### config.mk
export PLATFORM = ihp-sg13g2
export DESIGN_NAME = regfile_arbiter
export DESIGN_NICKNAME = d
export VERILOG_FILES = /design/src/rtl/regfile_arbiter.sv
export SDC_FILE = /design/constraint.sdc
export NUM_CORES = 1
export LEC_CHECK = 0
export ABC_AREA = 0
export BUFFER_PORTS_ARGS = -buffer_cell sg13g2_buf_2
export CAP_MARGIN = 0
export CORE_MARGIN = 25
export CORE_UTILIZATION = 40
export DETAILED_ROUTE_END_ITERATION = 7
export PLACE_DENSITY = 0.7
export SLEW_MARGIN = 40
export SYNTH_ARGS = -nofsm -noshare
export SYNTH_HDL_FRONTEND = slang
export SYNTH_SLANG_ARGS = --single-unit
### constraint.sdc
create_clock -name CLK -period 2.1 [get_ports CLK]
set_input_delay 0.42 -clock CLK [delete_from_list [all_inputs] [get_ports CLK]]
set_output_delay 0.42 -clock CLK [all_outputs]
set_load 0.01 [all_outputs]
### src/rtl/regfile_arbiter.sv
// ---------------------------------------------------------------------------
// regfile_arbiter
//   Shares the LC-3 register file between two requesters and sequences each
//   transaction as an optional write (RF_LD held high for WR_HOLD cycles)
//   followed by a dual read. Requester A is execute write-back, requester B
//   is the debug/loader port. Simultaneous requests are settled round-robin,
//   so a waiting requester never waits more than one transaction.
//
//   The register file's SRx outputs are level-sensitive. While RF_LD=0 they
//   follow R[SR1]/R[SR2]. The READ cycle gives them one cycle to settle
//   before the values are captured on the edge into DONE.
//
// Ports
//   CLK, RST               clock (rising edge), asynchronous active-high reset
//   A_* / B_*              requester fields: REQ, WE, DR, SR1, SR2, DATA in;
//                          ACK out (one-cycle pulse, RD_* valid while high)
//   RD_SR1, RD_SR2         captured read data of the last completed transaction
//   RD_OWNER               0 = last completed transaction was A's, 1 = B's
//   BUSY                   high whenever the FSM is not IDLE
//   RF_LD, RF_DR, RF_SR1,  register-file control, all registered
//   RF_SR2, RF_DR_IN
//   RF_SR1_OUT, RF_SR2_OUT register-file read data
// Parameters
//   DATA_W  data width, ADDR_W register index width,
//   WR_HOLD cycles RF_LD stays high per write (legal range 1..15)
// ---------------------------------------------------------------------------
module regfile_arbiter #(
  parameter int DATA_W  = 16,
  parameter int ADDR_W  = 3,
  parameter int WR_HOLD = 2
) (
  input  logic              CLK,
  input  logic              RST,
  input  logic              A_REQ,
  input  logic              A_WE,
  input  logic [ADDR_W-1:0] A_DR,
  input  logic [ADDR_W-1:0] A_SR1,
  input  logic [ADDR_W-1:0] A_SR2,
  input  logic [DATA_W-1:0] A_DATA,
  output logic              A_ACK,
  input  logic              B_REQ,
  input  logic              B_WE,
  input  logic [ADDR_W-1:0] B_DR,
  input  logic [ADDR_W-1:0] B_SR1,
  input  logic [ADDR_W-1:0] B_SR2,
  input  logic [DATA_W-1:0] B_DATA,
  output logic              B_ACK,
  output logic [DATA_W-1:0] RD_SR1,
  output logic [DATA_W-1:0] RD_SR2,
  output logic              RD_OWNER,
  output logic              BUSY,
  output logic              RF_LD,
  output logic [ADDR_W-1:0] RF_DR,
  output logic [ADDR_W-1:0] RF_SR1,
  output logic [ADDR_W-1:0] RF_SR2,
  output logic [DATA_W-1:0] RF_DR_IN,
  input  logic [DATA_W-1:0] RF_SR1_OUT,
  input  logic [DATA_W-1:0] RF_SR2_OUT
);

  typedef enum logic [1:0] {IDLE, WRITE, READ, DONE} state_t;

  // Last value the write-hold counter reaches before leaving WRITE.
  localparam logic [3:0] HOLD_LAST = 4'(WR_HOLD - 1);

  // FSM state and arbitration bookkeeping
  state_t     state_q, state_d;
  logic [3:0] cnt_q, cnt_d;
  logic       last_gnt_q, last_gnt_d;   // 1 = B was granted last
  logic       owner_q, owner_d;         // 1 = current transaction is B's

  // Registered datapath / outputs
  logic              rf_ld_q, rf_ld_d;
  logic [ADDR_W-1:0] rf_dr_q, rf_dr_d;
  logic [ADDR_W-1:0] rf_sr1_q, rf_sr1_d;
  logic [ADDR_W-1:0] rf_sr2_q, rf_sr2_d;
  logic [DATA_W-1:0] rf_dr_in_q, rf_dr_in_d;
  logic [DATA_W-1:0] rd_sr1_q, rd_sr1_d;
  logic [DATA_W-1:0] rd_sr2_q, rd_sr2_d;
  logic              rd_owner_q, rd_owner_d;
  logic              a_ack_q, a_ack_d;
  logic              b_ack_q, b_ack_d;

  // Round-robin grant: a lone request always wins; on a tie the requester
  // that was not granted last wins.
  logic gnt_a, gnt_b, grant, sel_we;
  assign gnt_a  = A_REQ & (~B_REQ | last_gnt_q);
  assign gnt_b  = B_REQ & (~A_REQ | ~last_gnt_q);
  assign grant  = (state_q == IDLE) & (gnt_a | gnt_b);
  assign sel_we = gnt_b ? B_WE : A_WE;

  // -------------------------------------------------------------------------
  // State register
  // -------------------------------------------------------------------------
  // NOTE: every flop resets asynchronously, so RF_LD drops the instant RST
  // rises even in the middle of a write hold.
  always_ff @(posedge CLK or posedge RST) begin
    if (RST) begin
      state_q    <= IDLE;
      cnt_q      <= '0;
      last_gnt_q <= 1'b1;   // pretend B went last so A wins the first tie
      owner_q    <= 1'b0;
    end else begin
      // NOTE: non-blocking assignments so every flop samples pre-edge values.
      state_q    <= state_d;
      cnt_q      <= cnt_d;
      last_gnt_q <= last_gnt_d;
      owner_q    <= owner_d;
    end
  end

  // -------------------------------------------------------------------------
  // Next-state logic
  // -------------------------------------------------------------------------
  always_comb begin
    // NOTE: hold-by-default assignments first keep this block latch-free.
    state_d    = state_q;
    cnt_d      = cnt_q;
    last_gnt_d = last_gnt_q;
    owner_d    = owner_q;
    unique case (state_q)
      IDLE: begin
        if (grant) begin
          owner_d    = gnt_b;
          last_gnt_d = gnt_b;
          cnt_d      = '0;
          state_d    = sel_we ? WRITE : READ;
        end
      end
      WRITE: begin
        if (cnt_q == HOLD_LAST) state_d = READ;
        else                    cnt_d   = cnt_q + 4'd1;
      end
      READ:    state_d = DONE;
      DONE:    state_d = IDLE;
      default: state_d = IDLE;
    endcase
  end

  // -------------------------------------------------------------------------
  // Output logic
  // -------------------------------------------------------------------------
  always_comb begin
    rf_dr_d    = rf_dr_q;
    rf_sr1_d   = rf_sr1_q;
    rf_sr2_d   = rf_sr2_q;
    rf_dr_in_d = rf_dr_in_q;
    rd_sr1_d   = rd_sr1_q;
    rd_sr2_d   = rd_sr2_q;
    rd_owner_d = rd_owner_q;

    // Fields are latched only at grant, so RF_DR/RF_DR_IN cannot move while
    // RF_LD is high and simply hold their last values across IDLE.
    if (grant) begin
      rf_dr_d    = gnt_b ? B_DR   : A_DR;
      rf_sr1_d   = gnt_b ? B_SR1  : A_SR1;
      rf_sr2_d   = gnt_b ? B_SR2  : A_SR2;
      rf_dr_in_d = gnt_b ? B_DATA : A_DATA;
    end

    // RF_LD is high exactly for the cycles spent in WRITE.
    rf_ld_d = (state_d == WRITE);

    // READ is the settle cycle; its closing edge captures the read data and
    // raises the owner's ACK, both visible during DONE.
    if (state_q == READ) begin
      rd_sr1_d   = RF_SR1_OUT;
      rd_sr2_d   = RF_SR2_OUT;
      rd_owner_d = owner_q;
    end
    a_ack_d = (state_q == READ) & ~owner_q;
    b_ack_d = (state_q == READ) &  owner_q;

    BUSY = (state_q != IDLE);
  end

  // -------------------------------------------------------------------------
  // Datapath / output registers
  // -------------------------------------------------------------------------
  always_ff @(posedge CLK or posedge RST) begin
    if (RST) begin
      rf_ld_q    <= 1'b0;
      rf_dr_q    <= '0;
      rf_sr1_q   <= '0;
      rf_sr2_q   <= '0;
      rf_dr_in_q <= '0;
      rd_sr1_q   <= '0;
      rd_sr2_q   <= '0;
      rd_owner_q <= 1'b0;
      a_ack_q    <= 1'b0;
      b_ack_q    <= 1'b0;
    end else begin
      rf_ld_q    <= rf_ld_d;
      rf_dr_q    <= rf_dr_d;
      rf_sr1_q   <= rf_sr1_d;
      rf_sr2_q   <= rf_sr2_d;
      rf_dr_in_q <= rf_dr_in_d;
      rd_sr1_q   <= rd_sr1_d;
      rd_sr2_q   <= rd_sr2_d;
      rd_owner_q <= rd_owner_d;
      a_ack_q    <= a_ack_d;
      b_ack_q    <= b_ack_d;
    end
  end

  assign RF_LD    = rf_ld_q;
  assign RF_DR    = rf_dr_q;
  assign RF_SR1   = rf_sr1_q;
  assign RF_SR2   = rf_sr2_q;
  assign RF_DR_IN = rf_dr_in_q;
  assign RD_SR1   = rd_sr1_q;
  assign RD_SR2   = rd_sr2_q;
  assign RD_OWNER = rd_owner_q;
  assign A_ACK    = a_ack_q;
  assign B_ACK    = b_ack_q;

endmodule

After elaboration in Yosys (flattened, before gate mapping)
Cells that the tools add are included.
W data, S select, Z words.
Word-level totals
  register bits: 69
  bits of input ports: 88
  logic and storage cells: 51
  output and inout bits: 62
Operators by class
  eq/ne operators: 7
  bitwise gates (word level): 12
  multiplexer cells: 12
  reductions and logical operators: 5
  add/sub/neg operators: 1
Operator list (number)
  $mux W16: 1
  $mux W3: 3
  $mux W4: 2
  $pmux W2 S4: 1
  $pmux W4 S2: 1
  $mux W2: 3
  $and A1 B1 Y1: 5
  $add A4 B1 Y4 const B: 1
  $eq A2 B1 Y1 const B: 2
  $eq A2 B2 Y1 const B: 2
  $eq A4 B1 Y1 const B: 1
  $ne A2 B2 Y1 const B: 2
  $not A1 Y1: 4
  $reduce_bool A2 Y1: 2
  $or A1 B1 Y1: 3
  $reduce_and A3 Y1: 1
  $logic_not A2 Y1: 1
  $reduce_and A2 Y1: 1
  $mux W1: 1

Longest topological paths before layout
Gate-level depths: netlist of the first run.
  word-level depth: 8
  mapped depth: 6
  depth with buffers taken out: 4

Least setup slack after synthesis of the first run
No wires, ideal clock.
  path kind: input to register
  start: in A_REQ
  end: reg rf_dr_q[0] (netlist: RF_DR[0])
  required time: 1.978 ns
  data arrival time: 0.861 ns
  path buffers: 2
  setup time: 0.122 ns
  cell stages on the path: 6
  slack: 1.117 ns
  cell sequence: nand2b_1 and3_1 buf_8 buf_16 a22oi_1 o21ai_1
On the way
  cells in the longest elaborated chain, start to end: 5
  elaborated cells on any way between the ends: 7
  classes of those cells: mux (1); bitwise (6)
Ends and longest elaborated chain
  start, declared: line 34  | input logic A_REQ,
  $not A1 Y1: line 88  | assign gnt_b = B_REQ & (~A_REQ | ~last_gnt_q);
  $or A1 B1 Y1: line 88
  $and A1 B1 Y1: line 88
  $or A1 B1 Y1: line 89  | assign grant = (state_q == IDLE) & (gnt_a | gnt_b);
  $and A1 B1 Y1: line 89
  end signal, assigned: line 194  | rf_dr_q <= rf_dr_d;
  end, declared: line 74  | logic [ADDR_W-1:0] rf_dr_q, rf_dr_d;
Parallel ways exist; a longest one is shown, timed or not.
A chain may end at the register's enable or synchronous reset.

Worst setup path in the final report of the first run
  start: reg state_q[1]
  end: reg rf_dr_q[0] (netlist: RF_DR[0])
On the way
  cells in the longest elaborated chain, start to end: 2
Ends and longest elaborated chain
  start, declared: line 67  | state_t state_q, state_d;
  start signal, assigned: line 105  | state_q <= state_d;
  $logic_not A2 Y1: line 89
  $and A1 B1 Y1: line 89
Every way passes these cells.

==> metrics.txt, run 1 <==
run status=finished, violations left; failing checks=max-fanout violations; Peak Freq=between 800 and 900 MHz; CTS Buf Count=17; Avg WL per Cell=about 30 um; CTS Buffer Depth=2; PortBufs=about 150; maxcap violations=0; vias in the first global route=approximately 2500; P&R area growth vs syn=31.9%; final non-filler cell total=422; Layout Nets=501; Final ANT Viol Nets=0; wl on Metal2=slightly below 7000 um; tap cells=0; DP Cell Count=394; worst-path fanout max=8; Synth Cell Area=roughly 5300 um^2; Hold-fix buffers, CTS=0; area of the multi-input gates=between 1000 and 1500 um^2; Post-DP HPWL=10300 um; #FFs+latches synth=69; commonest non-fill, non-tap cells in the layout=buf_2, dfrbpq_1, inv_1; area leader, netlist=dfrbpq_1; Mapped Cells=230; GP Congestion=approximately 0.56; maximum vdd ir drop=about 7.6 mV; Clock Tree Root=buf_4; Hold Violations, Final=0; initial drt markers=101; Mapped Nets=approximately 320; Fill cells=723; CTS clk-pin slew, worst paths=roughly 0.03 ns; YS warnings=1; sequential share of the synthesized area=0.636; total number of vias=between 2000 and 2500; Max Slew Vio Count=0; CTS tree=done; CP Capture Type=register; CP startpoint kind=register; kind of critical path=reg -> reg; initial antenna violation count=0; WP data arrival=1.43 ns; initial cell density of the core=0.409; post-synth top area share=0.636; DR WL Metal3=5510 um; ANT cells=0; Max H-tree Level=4; final wirelength=approximately 12000 um; share of post-route cells with drive strength above 1=0.408; Crit path required time=2.30 ns; DRC=0; setup bufs post-CTS=0; Yosys cell types=24; first-pass GRT wire length=around 18000 um; Tcrit/Tclk final=0.584; pins over their fanout limit=1; drt first pass iters=4; Hold Path Class=reg -> reg; Std-Cell Rows=30; Final setup viols=0; Pleak=422 nW; DIE HEIGHT=between 150 and 200 um; Power Dens Cells=roughly 760 nW/um^2; RSZ-0062 raised after global routing=no; Final min period=~1.2 ns; worst slew pin tran=0.401 ns; DR vias/cell=roughly 5.3; skew final=0.00355 ns; most common cell after layout, fill and taps aside=buf_2; Ports=150; storage element area=approximately 3400 um^2; largest net degree at the start of global routing=17; Skew-Pair Late Insertion Delay=roughly 0.32 ns; CTS Sinks=69; Slew headroom=0.840; Die Wd=approximately 170 um; core outline area=13000 um^2; DIE AREA=roughly 27000 um^2; ranking of synthesized cells by area=dfrbpq_1, mux2_1, o21ai_1; syn avg cell area=between 20 and 25 um^2; setup TNS=0 ns; post-cts gate resize count=0; GR Overflow Total=0; Metal4 WL=~18 um; GRT Overall Usage=0.0618
-- registers in the layout, summed over array words and instances, names as in the netlist --
name        cells
RF_DR           3
RF_SR1          3
A_ACK           1
B_ACK           1
RD_OWNER        1
RD_SR1         16
last_gnt_q      1
owner_q         1
RF_SR2          3
state_q         2
cnt_q           4
RD_SR2         16
RF_DR_IN       16
RF_LD           1
-- kinds of logic (layout without fill, tap and decap cells) --
kind of cell / Yosys count / in the layout / share of synthesized area
multiplexers: 33 / 33 / 0.113
AND/OR/NAND/NOR: 23 / 23 / 0.0417
XOR/XNOR: 1 / 1 / 0.00273
AO/OA/AOI/OAI: 61 / 61 / 0.116
buffers and inverters: 43 / 235 / 0.0908
flip-flops: 69 / 69 / 0.636
-- area by class of cell --
cell class | count | area share
flip-flops and latches | 69 | 0.482
repair buffers | 177 | 0.222
multi-input cells | 118 | 0.207
clock buffers | 17 | 0.0559
inverters | 30 | 0.0241
clock inverters | 11 | 0.00854
-- metal layers --
metal	track usage	share of wire
Metal2	0.153	0.56
Metal4	0	0.0014
Metal3	0.101	0.44
Metal5	0	0
-- worst max-delay path, cell delays in order, from the launching register on --
cell	delay, ns
dfrbpq_1	0.20
nor2_2	0.10
o21ai_1	0.22
inv_4	0.05
buf_1	0.20
buf_1	0.23
o21ai_1	0.09
-- synth_stat cells, drive strengths merged --
library cell / n
a21o: 5
a21oi: 1
a22oi: 25
and2: 1
and3: 2
buf: 13
dfrbpq: 69
inv: 30
mux2: 33
nand2: 5
nand2b: 3
nand3: 3
nand4: 1
nor2: 4
nor2b: 2
nor3: 1
nor4: 1
o21ai: 30
xor2: 1
-- report_power, final --
| group | internal (mW) | total, mW | switching [mW] |
|---|---|---|---|
| clock network | 0.588 | 0.950 | 0.362 |
| logic | 0.780 | 1.50 | 0.720 |
| registers | 2.65 | 2.85 | 0.200 |
| total | 4.02 | 5.30 | 1.28 |
-- worst paths after layout --
kind,cells past startpoint,slack [ns],end,startpoint
min reg2reg,1,0.27,A_ACK,owner_q
min,1,0.27,A_ACK,owner_q
max,6,0.87,RF_DR[0],state_q[1]
max reg2reg,6,0.87,RF_DR[0],state_q[1]
min in group asynchronous,2,0.44,RF_DR_IN[5],RST
max in group asynchronous,4,1.20,RD_SR2[13],RST
-- metrics by stage --
stage	hold WS (ns)	utilization	power (mW)	worst slack (ns)	cell area, um^2
global route	0.242	0.539	5.61	0.759	7010
floorplan	0.242	-	3.82	0.268	5310
CTS	0.260	0.539	5.37	0.866	7010
detailed placement	0.261	0.504	4.40	0.587	6560
global placement	0.270	0.504	4.37	0.644	6560
finish	0.265	0.539	5.30	0.874	7010
No activity file was read; power rests on OpenSTA's default activity.
==> inputs of run 2 (changes only) <==
==> constraint.sdc (replaced) <==
create_clock -name CLK -period 1.2 [get_ports CLK]
set_input_delay 0.24 -clock CLK [delete_from_list [all_inputs] [get_ports CLK]]
set_output_delay 0.24 -clock CLK [all_outputs]
set_load 0.01 [all_outputs]
==> run 2 against run 1 <==
  * The flow still finishes with violations (max-fanout violations)
  * Routed wire length up 1.9%
  * Total power is 77% higher
  * Sequential cell count unchanged
  * Die area stayed put
  * Final area is 1.8% higher
  * Final cell count increased by 1.2%
  * Count of clock-buffer cells in the layout unchanged
  * Highest routed layer unchanged
==> metrics.txt, run 2 (same netlist as run 1, synthesis figures left out) <==
GRT Overall Usage=0.0627 (+0.000848); Critical Path, Cell by Cell=nor2_2 -> and3_1 -> buf_4 -> a22oi_1 -> o21ai_1; skew final=0.00202 ns (-0.00153 ns); maxcap violations=0 (unchanged); Worst path slowest cell=and3_1; Slew headroom=0.912 (+0.0720); WP data arrival=1.23 ns (-0.20 ns); Crit path required time=1.38 ns (-0.92 ns); DIE HEIGHT=165 um (unchanged); CP startpoint kind=register; Avg WL per Cell=29.8 um (+0.69%); initial drt markers=114 (+13%); Max H-tree Level=4 (unchanged); CTS clk-pin slew, worst paths=0.03 ns (about the same); Ports=150 (unchanged); GR Overflow Total=0 (unchanged); crit-path max cell delay=0.27 ns (+0.04 ns); Post-Place Cell Area=6690 um^2 (+1.9%); commonest non-fill, non-tap cells in the layout=buf_2, dfrbpq_1, inv_1; Std-Cell Rows=30 (unchanged); share of post-route cells with drive strength above 1=0.431 (+0.0233); Die Wd=165 um (unchanged); CP Capture Type=register; worst-path fanout max=8 (unchanged); run status=finished, violations left; vias in the first global route=2539 (+1.8%); DR vias/cell=5.39 (+1.3%); final wirelength=12700 um (+1.9%); CTS Buffer Depth=2 (unchanged); Peak Freq=947 MHz (+16%); first-pass GRT wire length=18300 um (+1.3%); Power Dens Cells=1310 nW/um^2 (+73%); initial cell density of the core=0.409 (unchanged); Hold WS=0.103 ns (-0.162 ns); post-cts gate resize count=0 (unchanged); area of the multi-input gates=1450 um^2 (unchanged); kind of critical path=reg -> reg; final instance area=7140 um^2 (+1.8%); maximum vdd ir drop=12.0 mV (+57%); Clock Tree Root=buf_4; drt first pass iters=4 (unchanged); Final min period=1.06 ns (-0.171 ns); Tcrit/Tclk final=0.880 (+0.296); worst slew pin tran=0.221 ns (-0.181 ns); pins over their fanout limit=1 (unchanged); Hold Path Class=in -> reg; fin util=0.549 (+0.00976); CTS Sinks=69 (unchanged); Skew-Pair Late Insertion Delay=0.33 ns (about the same); tap cells=0 (unchanged); DIE AREA=27300 um^2 (unchanged); Final setup viols=0 (unchanged); P&R area growth vs syn=34.3%; Hold-fix buffers, CTS=0 (unchanged); PortBufs=149 (unchanged); GP Congestion=0.558 (about the same); failing checks=max-fanout violations; Hold Violations, Final=0 (unchanged); Pleak=414 nW (-1.9%); CTS Buf Count=17 (unchanged); RSZ-0062 raised after global routing=no; largest net degree at the start of global routing=17 (unchanged); CTS tree=done; Max Slew Vio Count=0 (unchanged); ANT cells=0 (unchanged); setup TNS=0 ns (unchanged); storage element area=3380 um^2 (unchanged); Fill cells=729 (+0.83%); DRC=0 (unchanged); core outline area=13000 um^2 (unchanged); setup bufs post-CTS=0 (unchanged); Layout Nets=506 (+1.0%); Post-DP HPWL=10600 um (+3.2%); Final ANT Viol Nets=0 (unchanged); initial antenna violation count=0 (unchanged); total number of vias=2303 (+2.5%); most common cell after layout, fill and taps aside=buf_2
[run 2: cell types whose count changed in the layout (fill, tap and decap cells not counted), sizes merged]
cell  change
buf       +5
[run 2: layout make-up]
cell class / count / area share
flip-flops and latches: 69 / 0.474
repair buffers: 182 / 0.236
multi-input cells: 118 / 0.203
clock buffers: 17 / 0.0549
inverters: 30 / 0.0239
clock inverters: 11 / 0.00839
[run 2: metrics by stage]
stage	total power [mW]	setup slack, ns	std cells
2_1_floorplan	6.68	0.154	230
3_3_place_gp	7.73	0.179	399
3_5_place_dp	7.80	0.149	399
4_1_cts	9.49	0.121	427
5_1_grt	9.90	0.0433	427
6_report	9.37	0.144	427
[run 2: critical path: cells and delay by family (launching register included)]
family                 cells  cell delay (ns)
AND/OR/NAND/NOR            2             0.38
flip-flops                 1             0.21
buffers and inverters      1             0.18
AO/OA/AOI/OAI              2             0.14
[run 2: final timing paths]
kind                         endpoint  depth (start not counted)  slack, ns          start
min in group asynchronous  RD_SR2[14]                          2       0.21            RST
setup / recovery            RF_SR1[1]                          5       0.14     state_q[1]
max in group asynchronous   RF_SR2[2]                          4       0.65            RST
setup reg to reg            RF_SR1[1]                          5       0.14     state_q[1]
hold reg to reg                 A_ACK                          1       0.27        owner_q
hold / removal              RD_SR1[2]                          2       0.10  RF_SR1_OUT[2]
[run 2: power breakdown]
part	switching (mW)	internal [mW]	total (mW)
Clock	0.614	1.03	1.64
Combinational	1.28	1.44	2.71
Sequential	0.365	4.65	5.01
Total	2.25	7.11	9.37
[run 2: layer usage]
metal | GRT usage | wire [um]
Metal5 | 0 | 0
Metal3 | 0.103 | 5830
Metal4 | 0 | 94
Metal2 | 0.154 | 6800
==> inputs of run 3 (changes only) <==
--- a/config.mk
+++ b/config.mk
@@ -12,6 +12,7 @@
 export CORE_UTILIZATION = 40
 export DETAILED_ROUTE_END_ITERATION = 7
 export PLACE_DENSITY = 0.7
+export SETUP_SLACK_MARGIN = 0.15
 export SLEW_MARGIN = 40
 export SYNTH_ARGS = -nofsm -noshare
 export SYNTH_HDL_FRONTEND = slang
==> run 3 against run 2 <==
  * The flow still finishes with violations (max-fanout violations)
  * Clock skew about the same
  * Via count rose by 0.26%
  * Non-clock buffer count is the same
  * Largest cell class unchanged
  * Largest power group unchanged
==> metrics.txt, run 3 (same netlist as run 1, synthesis figures left out) <==
Worst R2R Start=state_q[1]; initial antenna violation count=0 (unchanged); Tcrit/Tclk final=0.834 (-0.0460); largest net degree at the start of global routing=17 (unchanged); min-delay src=RF_SR1_OUT[2]; crit-path max cell delay=0.20 ns (-0.07 ns); skew final=0.00202 ns (-0.00000164 ns); GR Overflow Total=0 (unchanged); Die Wd=165 um (unchanged); CP startpoint kind=register; WP data arrival=0.76 ns (-0.47 ns); wl on Metal2=6780 um (-0.28%); reg-to-reg endpoint=RF_SR1[1]; commonest non-fill, non-tap cells in the layout=buf_2, dfrbpq_1, inv_1; setup TNS=0 ns (unchanged); Max Slew Vio Count=0 (unchanged); run status=finished, violations left; kind of critical path=reg -> out; Peak Freq=999 MHz (+5.5%); ANT cells=0 (unchanged); Skew-Pair Late Insertion Delay=0.33 ns (about the same); DIE HEIGHT=165 um (unchanged); final wirelength=12700 um (about the same); core outline area=13000 um^2 (unchanged); drt first pass iters=4 (unchanged); initial drt markers=107 (-6.1%); DRC=0 (unchanged); worst slew pin tran=0.214 ns (-0.00736 ns); initial cell density of the core=0.409 (unchanged); CP delay by family, top=flip-flops; first-pass GRT wire length=18300 um (unchanged); Ports=150 (unchanged); GP Congestion=0.558 (unchanged); worst-path fanout max=4 (-4); vias in the first global route=2539 (unchanged); Std-Cell Rows=30 (unchanged); DP Cell Count=399 (unchanged); hold endpoint=RD_SR1[2]; Final ANT Viol Nets=0 (unchanged); failing checks=max-fanout violations; Final min period=1.00 ns (-0.0552 ns); total number of vias=2309 (+0.26%); PortBufs=149 (unchanged); share of post-route cells with drive strength above 1=0.443 (+0.0117); Worst path slowest cell=dfrbpq_2; Hold WS=0.103 ns (+0.000127 ns); Power Dens Cells=1310 nW/um^2 (about the same); Layout Nets=506 (unchanged); WP buf/inv=2 (+1); RSZ-0062 raised after global routing=yes; cells on worst reg2reg path=5 (unchanged); DR vias/cell=5.41 (+0.26%); setup bufs post-CTS=0 (unchanged); Avg WL per Cell=29.8 um (about the same); CTS clk-pin slew, worst paths=0.03 ns (about the same); most common cell after layout, fill and taps aside=buf_2; P&R area growth vs syn=34.7%; Post-DP HPWL=10600 um (unchanged); CTS Buffer Depth=2 (unchanged); Critical Path, Cell by Cell=nor2_2 -> inv_1 -> buf_2; Hold Violations, Final=0 (unchanged); Hold Crit Depth=2 (unchanged); Crit path required time=0.96 ns (-0.42 ns); Slew headroom=0.915 (+0.00294); DIE AREA=27300 um^2 (unchanged); Hold Path Class=in -> reg; final non-filler cell total=427 (unchanged); Metal4 WL=93 um (-1.1%); slack of the worst reg-to-reg path=0.21 ns (+0.07 ns); maximum vdd ir drop=12.0 mV (about the same); GRT Overall Usage=0.0627 (unchanged); Final Total Pwr=9.39 mW (+0.22%); CTS tree=done; fin util=0.550 (+0.00139); tap cells=0 (unchanged); Clock Tree Root=buf_4; CP Capture Type=primary output; CTS Sinks=69 (unchanged); maxcap violations=0 (unchanged); Max H-tree Level=4 (unchanged); pins over their fanout limit=1 (unchanged); DR WL Metal3=5840 um (+0.14%); Final setup viols=0 (unchanged); Pleak=414 nW (-0.11%); Fill cells=728 (-0.14%); CTS Buf Count=17 (unchanged)
## run 3: per-layer routing
metal | part of all wire | up-vias | GRT usage
Metal2 | 0.53 | 1042 | 0.154
Metal5 | 0 | - | 0
Metal3 | 0.46 | 27 | 0.103
Metal4 | 0.0073 | 0 | 0
Metal1 | - | 1240 | -
## run 3: timing repair
item	4_1_cts	5_1_grt
setup endpoints to repair	6	24
gates resized for setup	2	5
pin swaps	0	1
hold buffers	0	0
## run 3: through the flow
stage	setup slack, ns	area, um^2
6_report	0.199	7160
5_1_grt	0.125	7160
4_1_cts	0.165	7140
3_5_place_dp	0.149	6690
3_3_place_gp	0.179	6690
2_1_floorplan	0.154	5320
## run 3: worst reg2reg max path, stage delays in order (launching register included)
cell      delay (ns)
dfrbpq_2        0.20
nor2_2          0.11
and3_2          0.24
buf_4           0.15
a22oi_1         0.07
o21ai_1         0.07
## run 3: cell type report
class	count	area, um^2	area share
Timing Repair Buffer	182	1700	0.237
Multi-Input combinational cell	118	1450	0.203
Clock inverter	11	59.9	0.00837
Inverter	30	171	0.0238
Sequential cell	69	3380	0.473
Clock buffer	17	392	0.0548
## run 3: how the worst max path moves through the flow
stage	endpoint	slack [ns]	startpoint	cells after the start
after floorplan	A_ACK	0.15	RST	1
after global placement	RF_DR_IN[15]	0.18	B_REQ	6
after detailed placement	RF_SR1[1]	0.15	B_REQ	6
after CTS	BUSY	0.16	state_q[1]	3
after global routing	BUSY	0.12	state_q[1]	3
final	BUSY	0.20	state_q[1]	3
## run 3: where the power goes
| part | internal [mW] | total (mW) | switching (mW) |
|---|---|---|---|
| Clock | 1.03 | 1.64 | 0.614 |
| Combinational | 1.45 | 2.73 | 1.28 |
| Sequential | 4.65 | 5.02 | 0.364 |
| Total | 7.13 | 9.39 | 2.25 |
